## config.mk

```make
export PLATFORM = ihp-sg13g2
export DESIGN_NAME = commit_queue
export DESIGN_NICKNAME = d
export VERILOG_FILES = /design/src/rtl/commit_pkg.sv /design/src/rtl/commit_fifo.sv /design/src/rtl/commit_queue.sv
export SDC_FILE = /design/constraint.sdc
export NUM_CORES = 1
export LEC_CHECK = 0
export ABC_AREA = 1
export BUFFER_PORTS_ARGS = -buffer_cell sg13g2_buf_4
export CORE_MARGIN = 20
export CORE_UTILIZATION = 44
export DETAILED_ROUTE_END_ITERATION = 10
export PLACE_DENSITY = 0.75
export SYNTH_ARGS = -nofsm -noshare
export SYNTH_HDL_FRONTEND = slang
export SYNTH_SLANG_ARGS = --single-unit
```

## constraint.sdc

```tcl
create_clock -name clk -period 2.6 [get_ports clk]
set_clock_uncertainty 0.2 [all_clocks]
set_input_delay 0.26 -clock clk [delete_from_list [all_inputs] [get_ports clk]]
set_output_delay 0.26 -clock clk [all_outputs]
set_load 0.03 [all_outputs]
```

## src/rtl/commit_pkg.sv

```systemverilog
// Shared types for the in-order commit stage: per-entry payload and head retire state.
// Entry widths follow the package defaults; commit_queue parameters default to them.
package commit_pkg;

  localparam int XLEN_DEF  = 32;
  localparam int EXC_W_DEF = 6;

  typedef enum logic [1:0] {
    NODATA,
    COMMIT,
    EXCEPTION,
    WAIT_FIFO
  } commit_state_e;

  typedef struct packed {
    logic [4:0]           rd;
    logic [XLEN_DEF-1:0]  rd_val;
    logic [XLEN_DEF-1:0]  inst_pc;
    logic [XLEN_DEF-1:0]  jump_pc;
    logic                 jump_valid;
    logic [EXC_W_DEF-1:0] exc_num;
    logic [XLEN_DEF-1:0]  exc_val;
    logic                 exc_valid;
    logic [XLEN_DEF-1:0]  store_addr;
    logic [XLEN_DEF-1:0]  store_val;
    logic [1:0]           store_size;
    logic                 store_valid;
  } commit_entry_t;

endpackage

```

## src/rtl/commit_fifo.sv

```systemverilog
// Circular DEPTH-entry buffer with push/pop/flush; write visible at head one cycle later.
// No internal backpressure: the caller must only push below DEPTH and only pop when non-empty.
module commit_fifo #(
  parameter int W     = 8,
  parameter int DEPTH = 4
) (
  input  logic                       clk_i,
  input  logic                       rst_ni,
  input  logic                       push_i,
  input  logic [W-1:0]               push_dat_i,
  input  logic                       pop_i,
  input  logic                       flush_i,
  output logic [$clog2(DEPTH+1)-1:0] count_o,
  output logic [W-1:0]               head_dat_o
);

  localparam int AW = $clog2(DEPTH);
  localparam int CW = $clog2(DEPTH + 1);

  logic [W-1:0]  mem_q [DEPTH];
  logic [AW-1:0] head_q, head_d, tail_q, tail_d;
  logic [CW-1:0] count_q, count_d;

  // Pointers wrap naturally since DEPTH is a power of two.
  always_comb begin
    head_d  = head_q;
    tail_d  = tail_q;
    count_d = count_q;
    if (flush_i) begin
      head_d  = '0;
      tail_d  = '0;
      count_d = '0;
    end else begin
      if (push_i) tail_d = tail_q + AW'(1);
      if (pop_i)  head_d = head_q + AW'(1);
      if (push_i && !pop_i)      count_d = count_q + CW'(1);
      else if (!push_i && pop_i) count_d = count_q - CW'(1);
    end
  end

  always_ff @(posedge clk_i) begin
    if (!rst_ni) begin
      head_q  <= '0;
      tail_q  <= '0;
      count_q <= '0;
    end else begin
      head_q  <= head_d;
      tail_q  <= tail_d;
      count_q <= count_d;
    end
  end

  always_ff @(posedge clk_i) begin
    if (push_i && !flush_i) mem_q[tail_q] <= push_dat_i;
  end

  assign count_o    = count_q;
  assign head_dat_o = mem_q[head_q];

endmodule

```

## src/rtl/commit_queue.sv

```systemverilog
// In-order commit queue: retires head as writeback/store/jump/exception, min 1-cycle latency.
// execute_ready is registered-only (count < DEPTH); a full data FIFO stalls the head store.
module commit_queue
  import commit_pkg::*;
#(
  parameter int XLEN  = XLEN_DEF,
  parameter int DEPTH = 4,
  parameter int EXC_W = EXC_W_DEF
) (
  input  logic             clk,
  input  logic             reset,
  input  logic             execute_valid,
  output logic             execute_ready,
  input  logic [4:0]       execute_rd,
  input  logic [XLEN-1:0]  execute_rd_val,
  input  logic [XLEN-1:0]  execute_inst_pc,
  input  logic [XLEN-1:0]  execute_jump_pc,
  input  logic             execute_jump_valid,
  input  logic [EXC_W-1:0] execute_exception_num,
  input  logic [XLEN-1:0]  execute_exception_val,
  input  logic             execute_exception_valid,
  input  logic [XLEN-1:0]  execute_store_addr,
  input  logic [XLEN-1:0]  execute_store_val,
  input  logic [1:0]       execute_store_size,
  input  logic             execute_store_valid,
  input  logic [XLEN-1:0]  trap_vector,
  input  logic             datafifo_full,
  output logic [XLEN-1:0]  datafifo_addr_out,
  output logic [XLEN-1:0]  datafifo_val_out,
  output logic [1:0]       datafifo_size_out,
  output logic             datafifo_valid_out,
  output logic [EXC_W-1:0] exception_num_out,
  output logic [XLEN-1:0]  exception_val_out,
  output logic [XLEN-1:0]  exception_pc_out,
  output logic             exception_valid_out,
  output logic [4:0]       rd_out,
  output logic [XLEN-1:0]  rd_val_out,
  output logic             rd_valid_out,
  output logic             commit_valid,
  output logic             pipeline_flush,
  output logic [XLEN-1:0]  pipeline_pc,
  output logic [63:0]      commit_count
);

  localparam int CW = $clog2(DEPTH + 1);

  commit_entry_t in_ent, head;
  commit_state_e state;
  logic [CW-1:0] count;
  logic          push;
  logic [63:0]   cnt_q, cnt_d;

  always_comb begin
    in_ent             = '0;
    in_ent.rd          = execute_rd;
    in_ent.rd_val      = execute_rd_val;
    in_ent.inst_pc     = execute_inst_pc;
    in_ent.jump_pc     = execute_jump_pc;
    in_ent.jump_valid  = execute_jump_valid;
    in_ent.exc_num     = execute_exception_num;
    in_ent.exc_val     = execute_exception_val;
    in_ent.exc_valid   = execute_exception_valid;
    in_ent.store_addr  = execute_store_addr;
    in_ent.store_val   = execute_store_val;
    in_ent.store_size  = execute_store_size;
    in_ent.store_valid = execute_store_valid;
  end

  assign execute_ready = reset && (count < CW'(DEPTH));
  assign push          = execute_valid && execute_ready && !pipeline_flush;

  commit_fifo #(
    .W     ($bits(commit_entry_t)),
    .DEPTH (DEPTH)
  ) u_fifo (
    .clk_i      (clk),
    .rst_ni     (reset),
    .push_i     (push),
    .push_dat_i (in_ent),
    .pop_i      (commit_valid),
    .flush_i    (pipeline_flush),
    .count_o    (count),
    .head_dat_o (head)
  );

  // Gating with reset keeps every output at 0 during the reset cycle itself.
  always_comb begin
    state = NODATA;
    if (reset && count != '0) begin
      if (head.exc_valid)                           state = EXCEPTION;
      else if (head.store_valid && datafifo_full)   state = WAIT_FIFO;
      else                                          state = COMMIT;
    end
  end

  always_comb begin
    datafifo_addr_out   = '0;
    datafifo_val_out    = '0;
    datafifo_size_out   = '0;
    exception_num_out   = '0;
    exception_val_out   = '0;
    exception_pc_out    = '0;
    rd_out              = '0;
    rd_val_out          = '0;
    pipeline_pc         = '0;
    rd_valid_out        = (state == COMMIT) && (head.rd != 5'd0);
    datafifo_valid_out  = (state == COMMIT) && head.store_valid;
    exception_valid_out = (state == EXCEPTION);
    commit_valid        = (state == COMMIT) || (state == EXCEPTION);
    pipeline_flush      = (state == EXCEPTION) || ((state == COMMIT) && head.jump_valid);
    if (state != NODATA) begin
      datafifo_addr_out = head.store_addr;
      datafifo_val_out  = head.store_val;
      datafifo_size_out = head.store_size;
      exception_num_out = head.exc_num;
      exception_val_out = head.exc_val;
      exception_pc_out  = head.inst_pc;
      rd_out            = head.rd;
      rd_val_out        = head.rd_val;
      pipeline_pc       = (state == EXCEPTION) ? trap_vector : head.jump_pc;
    end
  end

  assign cnt_d = commit_valid ? cnt_q + 64'd1 : cnt_q;

  always_ff @(posedge clk) begin
    if (!reset) cnt_q <= '0;
    else        cnt_q <= cnt_d;
  end

  assign commit_count = reset ? cnt_q : 64'd0;

endmodule
```

=== Word level (Yosys, flattened, before mapping) ===
Memories as Yosys holds them, arrays and structs flattened. A register that Yosys moved wholly into a read port is not among the register bits.
Cells that the tools add are included.

* Bits in registers: 71
* Latch bits: 0
* RAM bits: 832
* Memory bits (read-only): 0
* Input bits: 244
* Output and inout port bits: 275
* Logic and storage cells: 55
* Memories: 1

* Add/sub/neg operators: 5
* Multiply operators: 0
* Div/mod/pow operators: 0
* Magnitude comparators: 1
* Eq/ne operators: 2
* Shift operators: 0
* Muxes and demuxes: 20
* Bitwise operators: 1
* Reductions and logical operators: 21

{| class="wikitable"
|+ Memories
! name !! depth !! bits a word !! rd ports !! clocked after memory_dff !! wr ports !! line !! RTL
|-
| u_fifo.mem_q || 4 || 208 || 1 || 1 || 1 || commit_fifo.sv:20 || <nowiki>logic [W-1:0] mem_q [DEPTH];</nowiki>
|}

{| class="wikitable"
|+ Operator list
! kind !! number
|-
| 32-bit two-way mux || 7
|-
| 64-bit by 1-bit adder with 64-bit output (second input constant) || 1
|-
| 64-bit two-way mux || 1
|-
| 2-bit two-way mux || 6
|-
| 1-bit logical AND || 11
|-
| 3-bit two-way mux || 2
|-
| 6-bit two-way mux || 1
|-
| 5-bit two-way mux || 1
|-
| 5-bit nonzero test || 1
|-
| 2-bit by 1-bit adder with 2-bit output (second input constant) || 2
|-
| 2-bit nonzero test || 2
|-
| 3-bit by 1-bit adder with 3-bit output (second input constant) || 1
|-
| 1-bit zero test || 3
|-
| 3-bit < comparator (second input constant) || 1
|-
| 3-bit nonzero test || 1
|-
| 3-bit by 1-bit subtractor with 3-bit output (second input constant) || 1
|-
| 2-bit by 1-bit == test with 1-bit output (second input constant) || 1
|-
| 2-bit == test (second input constant) || 1
|-
| 1-bit logical OR || 2
|-
| 1-bit two-way mux || 2
|-
| 2-bit OR reduction || 1
|-
| 1-bit inverter || 1
|}

=== Logic depth before layout (Yosys ltp) ===
Gate-level depths: netlist (run 1).

* Word-level depth: 13
* Gate-level depth with buffers: 21
* Gate-level depth less buffers: 15

=== Cells and area by module ===
Synthesis (run 1) repeated with hierarchy kept, for this count alone.

* Cells, all modules: 4,980
* Area, all modules: 83,371.1 um^2

{| class="wikitable"
|+ By module, submodules not included
! module !! instances !! cells an instance !! area each (um^2) !! seq. area each (um^2)
|-
| commit_fifo || 1 || 4,134 || 74,119.4 || 41,199.6
|-
| commit_queue || 1 || 846 || 9,251.6 || 3,135.3
|}

=== Least setup slack after synthesis (run 1) ===
No wires, ideal clock.

* Path kind: flip-flop to flip-flop
* From: register (tool-made name)
* To: memory u_fifo.mem_q[0][205] in the netlist's numbering
* Setup time: 0.127 ns
* Data arrival time: 1.772 ns
* Data required time: 2.273 ns
* Path slack: 0.501 ns
* Cell stages (with the launch flop): 22
* Path buffers: 7
* Period minus slack after synthesis: 2.099 ns
* Path through: dfrbpq_1 buf_8 inv_4 buf_16 nand2_1 nand3_1 a21oi_2 buf_8 nand2_2 nand2_2 buf_8 inv_2 nor2_1 nor2b_1 inv_2 nor2_1 nand2_1 buf_2 buf_4 buf_4 nand2_1 o21ai_1

{| class="wikitable"
|+ RTL lines
! what !! line
|-
| end: declaration || commit_fifo.sv:20
|}

=== Worst setup path in the final report (run 1) ===
* From: register cnt_q[1]
* To: register cnt_q[58]

* Word-level cells in the longest chain between the ends: 1

{| class="wikitable"
|+ RTL lines
! what !! line !! RTL
|-
| start: declaration || commit_queue.sv:51 || <nowiki>logic [63:0] cnt_q, cnt_d;</nowiki>
|-
| start signal: assignment || commit_queue.sv:128 || <nowiki>else cnt_q <= cnt_d;</nowiki>
|-
| 64-bit by 1-bit adder with 64-bit output || commit_queue.sv:124 || <nowiki>assign cnt_d = commit_valid ? cnt_q + 64'd1 : cnt_q;</nowiki>
|}

No other way between the ends.
A chain may end at the register's enable or synchronous reset.

==> results of run 1 <==
==> registers in the layout (all words and copies together) (netlist names), named ones only <==
register	cells
u_fifo.mem_q	832
cnt_q	64
u_fifo.count_o	3
u_fifo.head_q	2
u_fifo.tail_q	2
==> metrics by stage <==
| stage | instances | area (sq um) |
|---|---|---|
| floorplan | 6135 | 86650 |
| global placement | 6841 | 94920 |
| detailed placement | 6843 | 94940 |
| CTS | 7230 | 106600 |
| global route | 7230 | 106700 |
| finish | 7230 | 106700 |
==> worst max-delay path, delay by kind of cell (launching register included) <==
family	cells	cell delay [ns]
AOI/OAI and AO/OA	1	0.09
DFF	1	0.21
buffers and inverters	1	0.08
and+or+nand+nor	12	1.68
==> cell usage in the layout, fill, tap and decap left out, types with 116 or more instances in the layout <==
master           n
nand2b_1       339
a21oi_1        607
buf_4          538
nand3_1        189
inv_1          610
o21ai_1        980
buf_2          116
dfrbpq_1       903
buf_16         180
tiehi          905
dlygate4sd3_1  208
nor2_1         250
buf_1          435
nand2_1        794
==> power groups by stage <==
stage	registers, W	clock network, W	logic [W]
floorplan	0.0269	0	0.00738
global placement	0.0273	0	0.0108
detailed placement	0.0274	0	0.0111
CTS	0.0273	0.0146	0.0115
global route	0.0277	0.0151	0.0128
finish	0.0273	0.0145	0.0115
==> final cells by class <==
class / count / share of cell area
inverters: 618 / 0.03175
multi-input cells: 3305 / 0.2658
clock inverters: 1 / 0.00005102
clock buffers: 178 / 0.07568
repair buffers: 1318 / 0.1495
flip-flops and latches: 905 / 0.4156
tie cells: 905 / 0.06156
==> worst paths after layout <==
kind | from | endpoint | slack, ns | depth (start not counted)
worst max-delay path | cnt_q[1]$_SDFFE_PN0P_ | cnt_q[58]$_SDFFE_PN0P_ | 0.21 | 14
worst min-delay path | u_fifo.mem_q[1][81]$_DFFE_PP_ | u_fifo.mem_q[1][81]$_DFFE_PP_ | 0.08 | 2
worst max register to register | cnt_q[1]$_SDFFE_PN0P_ | cnt_q[58]$_SDFFE_PN0P_ | 0.21 | 14
worst min register to register | u_fifo.mem_q[1][81]$_DFFE_PP_ | u_fifo.mem_q[1][81]$_DFFE_PP_ | 0.08 | 2
==> layer usage <==
layer / routed length [um] / share of wire
Metal2: 95030 / 0.53
Metal3: 79820 / 0.44
Metal5: 6 / 0.000033
Metal4: 5275 / 0.029
==> cells by family (layout without fill, tap and decap cells) <==
logic type / Yosys count / count (layout) / synth area share
and+or+nand+nor: 1704 / 1704 / 0.1717
AOI/OAI and AO/OA: 1594 / 1594 / 0.1807
xor gates and xnor gates: 5 / 5 / 0.0009062
muxes: 2 / 2 / 0.0004531
DFF: 905 / 905 / 0.5536
other: 1 / 905 / 0.00009062
buffers and inverters: 1020 / 2115 / 0.09266
==> repair_timing <==
action,in CTS,in global routing
hold endpoints to repair,832,0
hold buffers,208,0
setup buffers,0,0
pin swaps,1,3
gates resized for setup,61,46
endpoints found under the setup margin,135,275
==> flow_summary.json, run 1 <==
{
  "clk_pin_slew_ns": 0.02,
  "grt_max_degree": 17,
  "drc_errors": 0,
  "routed-via-count": 39812,
  "status": "complete, but fails checks",
  "numPortBuffers": 518,
  "synth_commonest_cells": "o21ai_1, dfrbpq_1, nand2_1",
  "clk_path_buf_depth": 4,
  "endpoint_kind": "register",
  "arrival_ns": 2.47,
  "swShare": 0.2420,
  "utilization": 0.5912,
  "start_util": 0.4438,
  "critPathKind": "reg2reg",
  "dieWidth_um": 466.6,
  "slowest_stage": "nor4_2",
  "power.leakage_nw": 5423,
  "globalplace.congestion": 0.5413,
  "relSlewSlack": 0.8758,
  "p_comb_frac": 0.216,
  "p_clk_frac": 0.271,
  "clkLatencyLatePin_ns": 0.41,
  "diodes": 0,
  "grt_first_pass_wirelength_um": 274300,
  "use_metal4": 0.001793,
  "place_ws_ns": 0.1008,
  "hold_viol": 0,
  "syn_area_sq_um": 80090,
  "crit_path_max_fanout": 5,
  "power_density_nw_per_um2": 500.2,
  "antenna_found_initial": 0,
  "nWellTaps": 0,
  "cts_root_buf": "buf_16",
  "syn_inst": 5231,
  "dieArea_sq_um": 217700,
  "p_int_w": 0.04045,
  "syn_avg_cell_area_sq_um": 15.31,
  "fmax_ghz": 0.4183,
  "gr-usage-metal3": 0.1678,
  "synth_area_leader_cell": "dfrbpq_1",
  "core_area_sq_um": 180500,
  "netlist_top_cells_area": "dfrbpq_1, o21ai_1, nand2_1, a21oi_1, inv_1",
  "grt_overflow": 0,
  "fin_ws_ns": 0.2094,
  "area_growth_pct": 33.22,
  "synth_top_area_share": 0.5536,
  "drt-total-wl_um": 180100,
  "drive_gt1_frac": 0.1242,
  "ant_nets": 0,
  "synth-seq-cells": 905,
  "grt_use_total": 0.1040,
  "htreeDepth": 5,
  "routedWlPerCell_um": 24.91,
  "yosysUniqueCellTypes": 35,
  "numCtsBuffers": 163,
  "first_iter_violations": 2124,
  "setup_viol": 0,
  "hold_ws_ns": 0.08280,
  "violations": "max-fanout violations",
  "final_nets": 7460,
  "cts_sinks": 905,
  "worstPathRequired_ns": 2.67,
  "grt_pass1_vias": 39902,
  "period_needed_ns": 2.391,
  "via_per_inst": 5.507,
  "worstMarginPinSlew_ns": 0.3115,
  "path_cells": "nand2_1, nor2_1, nand3_1, nor2b_1, nand4_1, nor4_2, nand2_2, inv_2, nand2_2, nor2_2, nand2_1, nor2b_2, a21oi_1, nor3_1",
  "multi_input_area_sq_um": 28360,
  "vdd_drop_max_uv": 16440,
  "yosysWarnings": 1,
  "dp_hpwl_um": 137200,
  "fin_total_pwr_w": 0.05337,
  "fp.dieH_um": 466.6,
  "register_area_sq_um": 44340,
  "max_stage_delay_ns": 0.30,
  "finalSetupTns_ns": 0,
  "grt_busiest_layer": "Metal2",
  "drtPass1Iterations": 5,
  "ys_seq_area_frac": 0.5536,
  "io_pins": 519,
  "cts_tree": "built",
  "min_period_over_period": 0.9195,
  "cp-start-kind": "register",
  "use_metal2": 0.2547,
  "synth_ff_type": "dfrbpq_1",
  "synth.most_common_cell": "o21ai_1",
  "slew_violations": 0,
  "rsz0062_at_grt": "false",
  "sequentialPowerShare": 0.512,
  "p_sw_w": 0.01291,
  "min_path_type": "reg2reg",
  "timing.max_cap.violations": 0,
  "num_rows": 112,
  "drv_fanout": 1,
  "nFillCells": 9228
}
Power figures use the tool's default switching activity.
==> inputs of run 2 (changes only) <==
Settings changed: ABC_AREA 1 to default, PLACE_DENSITY 0.75 to default.
==> run 2 against run 1 <==
  * The flow still finishes with violations (max-fanout violations)
  * Hold slack better by 0.030 ns
  * Core utilization decreased by 0.44 points
  * Register-to-register slack improved by 0.16 ns
  * Clock-buffer cell count stayed put
  * Wire length fell by 16%
==> flow_summary.json, run 2 <==
{
  "status": "complete, but fails checks",
  "violations": "max-fanout violations",
  "drive_gt1_frac": 0.1687,
  "dp_hpwl_um": 117100,
  "placed_area_sq_um": 90350,
  "design_area_sq_um": 102000,
  "ant_nets": 0,
  "period_needed_ns": 2.428,
  "relSlewSlack": 0.8705,
  "synth_top_area_share": 0.5748,
  "first_iter_violations": 977,
  "setup_viol": 0,
  "power.leakage_nw": 5370,
  "worstPathRequired_ns": 2.14,
  "syn_inst": 2859,
  "arrival_ns": 1.97,
  "cts_root_buf": "buf_16",
  "numPortBuffers": 518,
  "drtPass1Iterations": 4,
  "min_period_over_period": 0.9338,
  "drc_errors": 0,
  "register_area_sq_um": 44330,
  "area_growth_pct": 32.25,
  "power_density_nw_per_um2": 505.5,
  "metal3WireLength_um": 71120,
  "via_per_inst": 5.473,
  "yosysWarnings": 1,
  "wl_metal4_um": 754,
  "multi_input_area_sq_um": 29070,
  "drv_fanout": 1,
  "diodes": 0,
  "min_path_type": "reg2reg",
  "numCtsBuffers": 163,
  "synth_commonest_cells": "dfrbpq_1, mux2_1, and2_1",
  "timing.max_cap.violations": 0,
  "slowest_stage": "mux4_1",
  "vdd_drop_max_uv": 12920,
  "synth_ff_type": "dfrbpq_1",
  "io_pins": 519,
  "dieWidth_um": 458.7,
  "rsz0062_at_grt": "false",
  "fp.dieH_um": 458.7,
  "antenna_found_initial": 0,
  "clkLatencyLatePin_ns": 0.41,
  "synth.most_common_cell": "dfrbpq_1",
  "crit_top_cell": "buf_4",
  "path_cells": "buf_4, buf_4, buf_1, buf_2, mux4_1, and2_1, buf_4",
  "cp-start-kind": "register",
  "syn_avg_cell_area_sq_um": 26.98,
  "dieArea_sq_um": 210400,
  "grt_pass1_vias": 29427,
  "fmax_ghz": 0.4119,
  "num_rows": 110,
  "yosysUniqueCellTypes": 35,
  "critPathKind": "reg2out",
  "grt_max_degree": 17,
  "crit_path_max_fanout": 8,
  "syn_area_sq_um": 77130,
  "slew_violations": 0,
  "synth_area_leader_cell": "dfrbpq_1",
  "htreeDepth": 5,
  "grt_use_total": 0.09186,
  "ys_seq_area_frac": 0.5748,
  "cts_sinks": 905,
  "fin_ws_ns": 0.1722,
  "nFillCells": 8343,
  "drt-total-wl_um": 151100,
  "wl_metal2_um": 79200,
  "place_ws_ns": 0.2466,
  "grt_overflow": 0,
  "synth-seq-cells": 905,
  "cts_tree": "built",
  "start_util": 0.4437,
  "max_stage_delay_ns": 0.30,
  "final_nets": 4997,
  "layout_common_cells": "dfrbpq_1, tiehi, mux2_1",
  "routedWlPerCell_um": 31.69,
  "endpoint_kind": "output port",
  "routed-via-count": 26088,
  "regMostFlops": "u_fifo.mem_q",
  "utilization": 0.5868,
  "finalSetupTns_ns": 0,
  "largest_register_ff_count": 832,
  "hold_viol": 0,
  "fin_total_pwr_w": 0.05156,
  "nWellTaps": 0,
  "grt_first_pass_wirelength_um": 225700,
  "core_area_sq_um": 173800,
  "worstMarginPinSlew_ns": 0.3246,
  "clk_path_buf_depth": 4,
  "globalplace.congestion": 0.5349,
  "clk_pin_slew_ns": 0.02,
  "netlist_top_cells_area": "dfrbpq_1, mux2_1, mux4_1, buf_8, and2_1"
}
[run 2: cell count changes after synthesis, moves of 55 or more]
cell      before  now
mux4_1         0  206
nor2_1       251   89
and2_1         7  223
buf_4        100   17
a21oi_1      612   46
mux2_1         2  843
inv_1        609   27
nand3_1      189   18
nand2b_1     339    8
nand2_1      796   89
buf_8         11   99
buf_1        195   85
o21ai_1      980   16
buf_2         95   40
[run 2: repair_timing]
| item | CTS | global route |
|---|---|---|
| setup buffers | 0 | 1 |
| hold endpoints to repair | 854 | 0 |
| hold buffers | 209 | 0 |
| resized for setup | 27 | 29 |
| endpoints found under the setup margin | 108 | 131 |
[run 2: per-layer routing]
metal,GRT usage,part of all wire,vias to the layer above
Metal4,0.0001780,0.0050,0
Metal3,0.1578,0.47,111
Metal2,0.2143,0.52,11836
Metal1,-,-,14141
Metal5,0,0,-
[run 2: stage by stage]
stage / std cells / hold slack [ns]
2_1_floorplan: 3763 / 0.08878
3_3_place_gp: 4378 / 0.09969
3_5_place_dp: 4378 / 0.1094
4_1_cts: 4766 / 0.1168
5_1_grt: 4767 / 0.1211
6_report: 4767 / 0.1133
[run 2: cells by family after synthesis]
family | count (synthesis) | share of synthesized area
mux | 1049 | 0.3001
other cells | 1 | 0.00009409
buf+inv | 269 | 0.04822
simple gates | 519 | 0.05958
xor+xnor | 46 | 0.008657
compound gates | 70 | 0.008586
flops | 905 | 0.5748
[run 2: area by class of cell]
cell class              count  area share
clock inverters             1  0.00005336
tie cells                 905     0.06439
clock buffers             178     0.07915
flip-flops and latches    905      0.4346
inverters                  28    0.001547
repair buffers           1066      0.1352
multi-input cells        1684      0.2850
[run 2: worst max-delay path: cells and delay by family, from the launching register on]
family	cells	cell delay, ns
buffers and inverters	5	0.88
multiplexers	1	0.30
flip-flops	1	0.26
AND/OR/NAND/NOR	1	0.12
[run 2: path summary, 6_finish.rpt]
kind / end / cells past startpoint / slack, ns / startpoint
max reg2reg: u_fifo.mem_q[1][153]$_DFFE_PP_ / 9 / 0.37 / register
min reg2reg: u_fifo.mem_q[0][123]$_DFFE_PP_ / 1 / 0.11 / u_fifo.mem_q[0][123]$_DFFE_PP_
min: u_fifo.mem_q[0][123]$_DFFE_PP_ / 1 / 0.11 / u_fifo.mem_q[0][123]$_DFFE_PP_
max: datafifo_val_out[15] / 7 / 0.17 / register
[run 2: where the power goes]
group          internal [W]  switching [W]
Clock               0.00995        0.00455
Combinational       0.00618        0.00418
Sequential           0.0252        0.00154
==> inputs of run 3 (changes only) <==
Settings changed: ABC_AREA from default to 1, CTS_CLUSTER_DIAMETER from default to 80, SETUP_SLACK_MARGIN from default to 0.5.
==> run 3 against run 2 <==
  * The flow still finishes with violations (max-fanout violations)
  * Via count rose by 53%
  * Clock-buffer cell count rose by 4
  * Combinational power is 42% higher
  * Flip-flop and latch count unchanged
  * Hold slack got worse by 0.032 ns
  * Power up 10%
  * Fmax rose by 11%
  * Critical path depth increased by 9
  * Clock power hardly changed
  * Non-clock buffer count grew 414
  * Die area is 3.5% higher
  * Largest power group unchanged
  * Highest routed layer unchanged
==> flow_summary.json, run 3 (same netlist as run 1, synthesis figures left out) <==
{
  "dieWidth_um": 466.6,
  "via_per_inst": 5.383,
  "ant_nets": 0,
  "fmax_ghz": 0.4587,
  "min_path_type": "reg2reg",
  "rsz0062_at_grt": "true",
  "metal3WireLength_um": 78910,
  "violations": "max-fanout violations",
  "nWellTaps": 0,
  "grt_use_total": 0.1029,
  "grt_first_pass_wirelength_um": 271800,
  "drtPass1Iterations": 5,
  "core_area_sq_um": 180500,
  "cts_root_buf": "buf_16",
  "drv_fanout": 1,
  "dieArea_sq_um": 217700,
  "numPortBuffers": 518,
  "drt-total-wl_um": 183100,
  "drive_gt1_frac": 0.2072,
  "fp.dieH_um": 466.6,
  "antenna_found_initial": 0,
  "first_iter_violations": 1867,
  "endpoint_kind": "register",
  "regMostFlops": "u_fifo.mem_q",
  "setup_viol": 0,
  "cp-start-kind": "register",
  "vdd_drop_max_uv": 14140,
  "power_density_nw_per_um2": 485.3,
  "final_nets": 7624,
  "cts_sinks": 905,
  "arrival_ns": 2.27,
  "finalSetupTns_ns": 0,
  "layout_common_cells": "o21ai_1, tiehi, dfrbpq_1",
  "clkLatencyLatePin_ns": 0.40,
  "drc_errors": 0,
  "timing.max_cap.violations": 0,
  "io_pins": 519,
  "worstMarginPinSlew_ns": 0.2863,
  "period_needed_ns": 2.180,
  "final_cells": 7399,
  "largest_register_ff_count": 832,
  "hold_viol": 0,
  "status": "complete, but fails checks",
  "routedWlPerCell_um": 24.74,
  "critPathKind": "reg2reg",
  "crit_path_max_fanout": 7,
  "area_growth_pct": 46.16,
  "worstPathRequired_ns": 2.69,
  "htreeDepth": 5,
  "slew_violations": 0,
  "diodes": 0,
  "wl_metal4_um": 3726,
  "grt_max_degree": 17,
  "relSlewSlack": 0.8858,
  "num_rows": 112,
  "dp.cells": 6855,
  "clk_pin_slew_ns": 0.02,
  "grt_pass1_vias": 39937,
  "grt_overflow": 0,
  "wl_metal2_um": 100500,
  "clk_path_buf_depth": 4,
  "min_period_over_period": 0.8384,
  "power.leakage_nw": 5029,
  "dp_hpwl_um": 134800,
  "start_util": 0.4438,
  "numCtsBuffers": 165,
  "mostFrequentLayoutCell": "o21ai_1",
  "routed-via-count": 39826,
  "cts_tree": "built",
  "globalplace.congestion": 0.5271
}
-- run 3: changes by cell type in the layout (fill, tap and decap cells not counted), moves of 331 or more --
| cell | previous run | this run |
|---|---|---|
| o21ai_1 | 16 | 980 |
| a21oi_1 | 46 | 427 |
| mux2_1 | 843 | 2 |
| nand2b_1 | 8 | 339 |
| inv_1 | 28 | 610 |
| nand2_1 | 89 | 779 |
-- run 3: final timing paths --
| path | startpoint | end | slack, ns | depth (start not counted) |
|---|---|---|---|---|
| setup / recovery | register | cnt_q[40]$_SDFFE_PN0P_ | 0.42 | 16 |
| hold / removal | u_fifo.mem_q[1][21]$_DFFE_PP_ | u_fifo.mem_q[1][21]$_DFFE_PP_ | 0.08 | 2 |
| setup reg to reg | register | cnt_q[40]$_SDFFE_PN0P_ | 0.42 | 16 |
| hold reg to reg | u_fifo.mem_q[1][21]$_DFFE_PP_ | u_fifo.mem_q[1][21]$_DFFE_PP_ | 0.08 | 2 |
-- run 3: per-layer routing --
layer	global-route usage	share of wire
Metal2	0.2534	0.55
Metal3	0.1659	0.43
Metal4	0.0003242	0.020
Metal5	0.0001713	0
-- run 3: worst max-delay path, stage by stage (launching register included) --
cell and delay [ns]:
dfrbpq_2 0.20, buf_8 0.10, nand2_2 0.04, nand3_1 0.15
a21oi_2 0.12, nand2_2 0.07, nand2_2 0.10, nand4_1 0.11
buf_2 0.12, nor3_2 0.12, nand4_1 0.13, buf_4 0.12
nor3_2 0.16, buf_1 0.11, nand4_1 0.10, nand2_1 0.06
nor2b_1 0.04
-- run 3: where the power goes --
group	switching [W]	internal, W
Combinational	0.00746	0.00734
Sequential	0.00162	0.0257
Clock	0.00457	0.0101
-- run 3: metrics by stage --
stage	area (sq um)	total power, W	hold slack [ns]	setup slack (ns)	utilization
global placement	94900	0.03806	0.07465	0.1940	0.5259
finish	117100	0.05681	0.08109	0.4201	0.6487
floorplan	86650	0.03426	0.06534	0.5014	-
global route	117100	0.05912	0.09318	0.3108	0.6487
CTS	111600	0.05533	0.08628	0.4199	0.6182
detailed placement	94910	0.03837	0.07842	0.1439	0.5259
-- run 3: area by class of cell --
class	count	area (sq um)
fill	8708	63400
timing repair buffer	1480	25010
sequential	905	44350
multi-input combinational	3305	29520
tie	905	6568
inverter	618	3400
clock inverter	4	21.77
clock buffer	182	8190
-- run 3: what timing repair did --
action                                   CTS  global route
setup buffers                             49            98
hold endpoints to repair                 838             0
gates resized for setup                  749           763
endpoints found under the setup margin  1028          1062
hold buffers                             211             0
pin swaps                                100           187
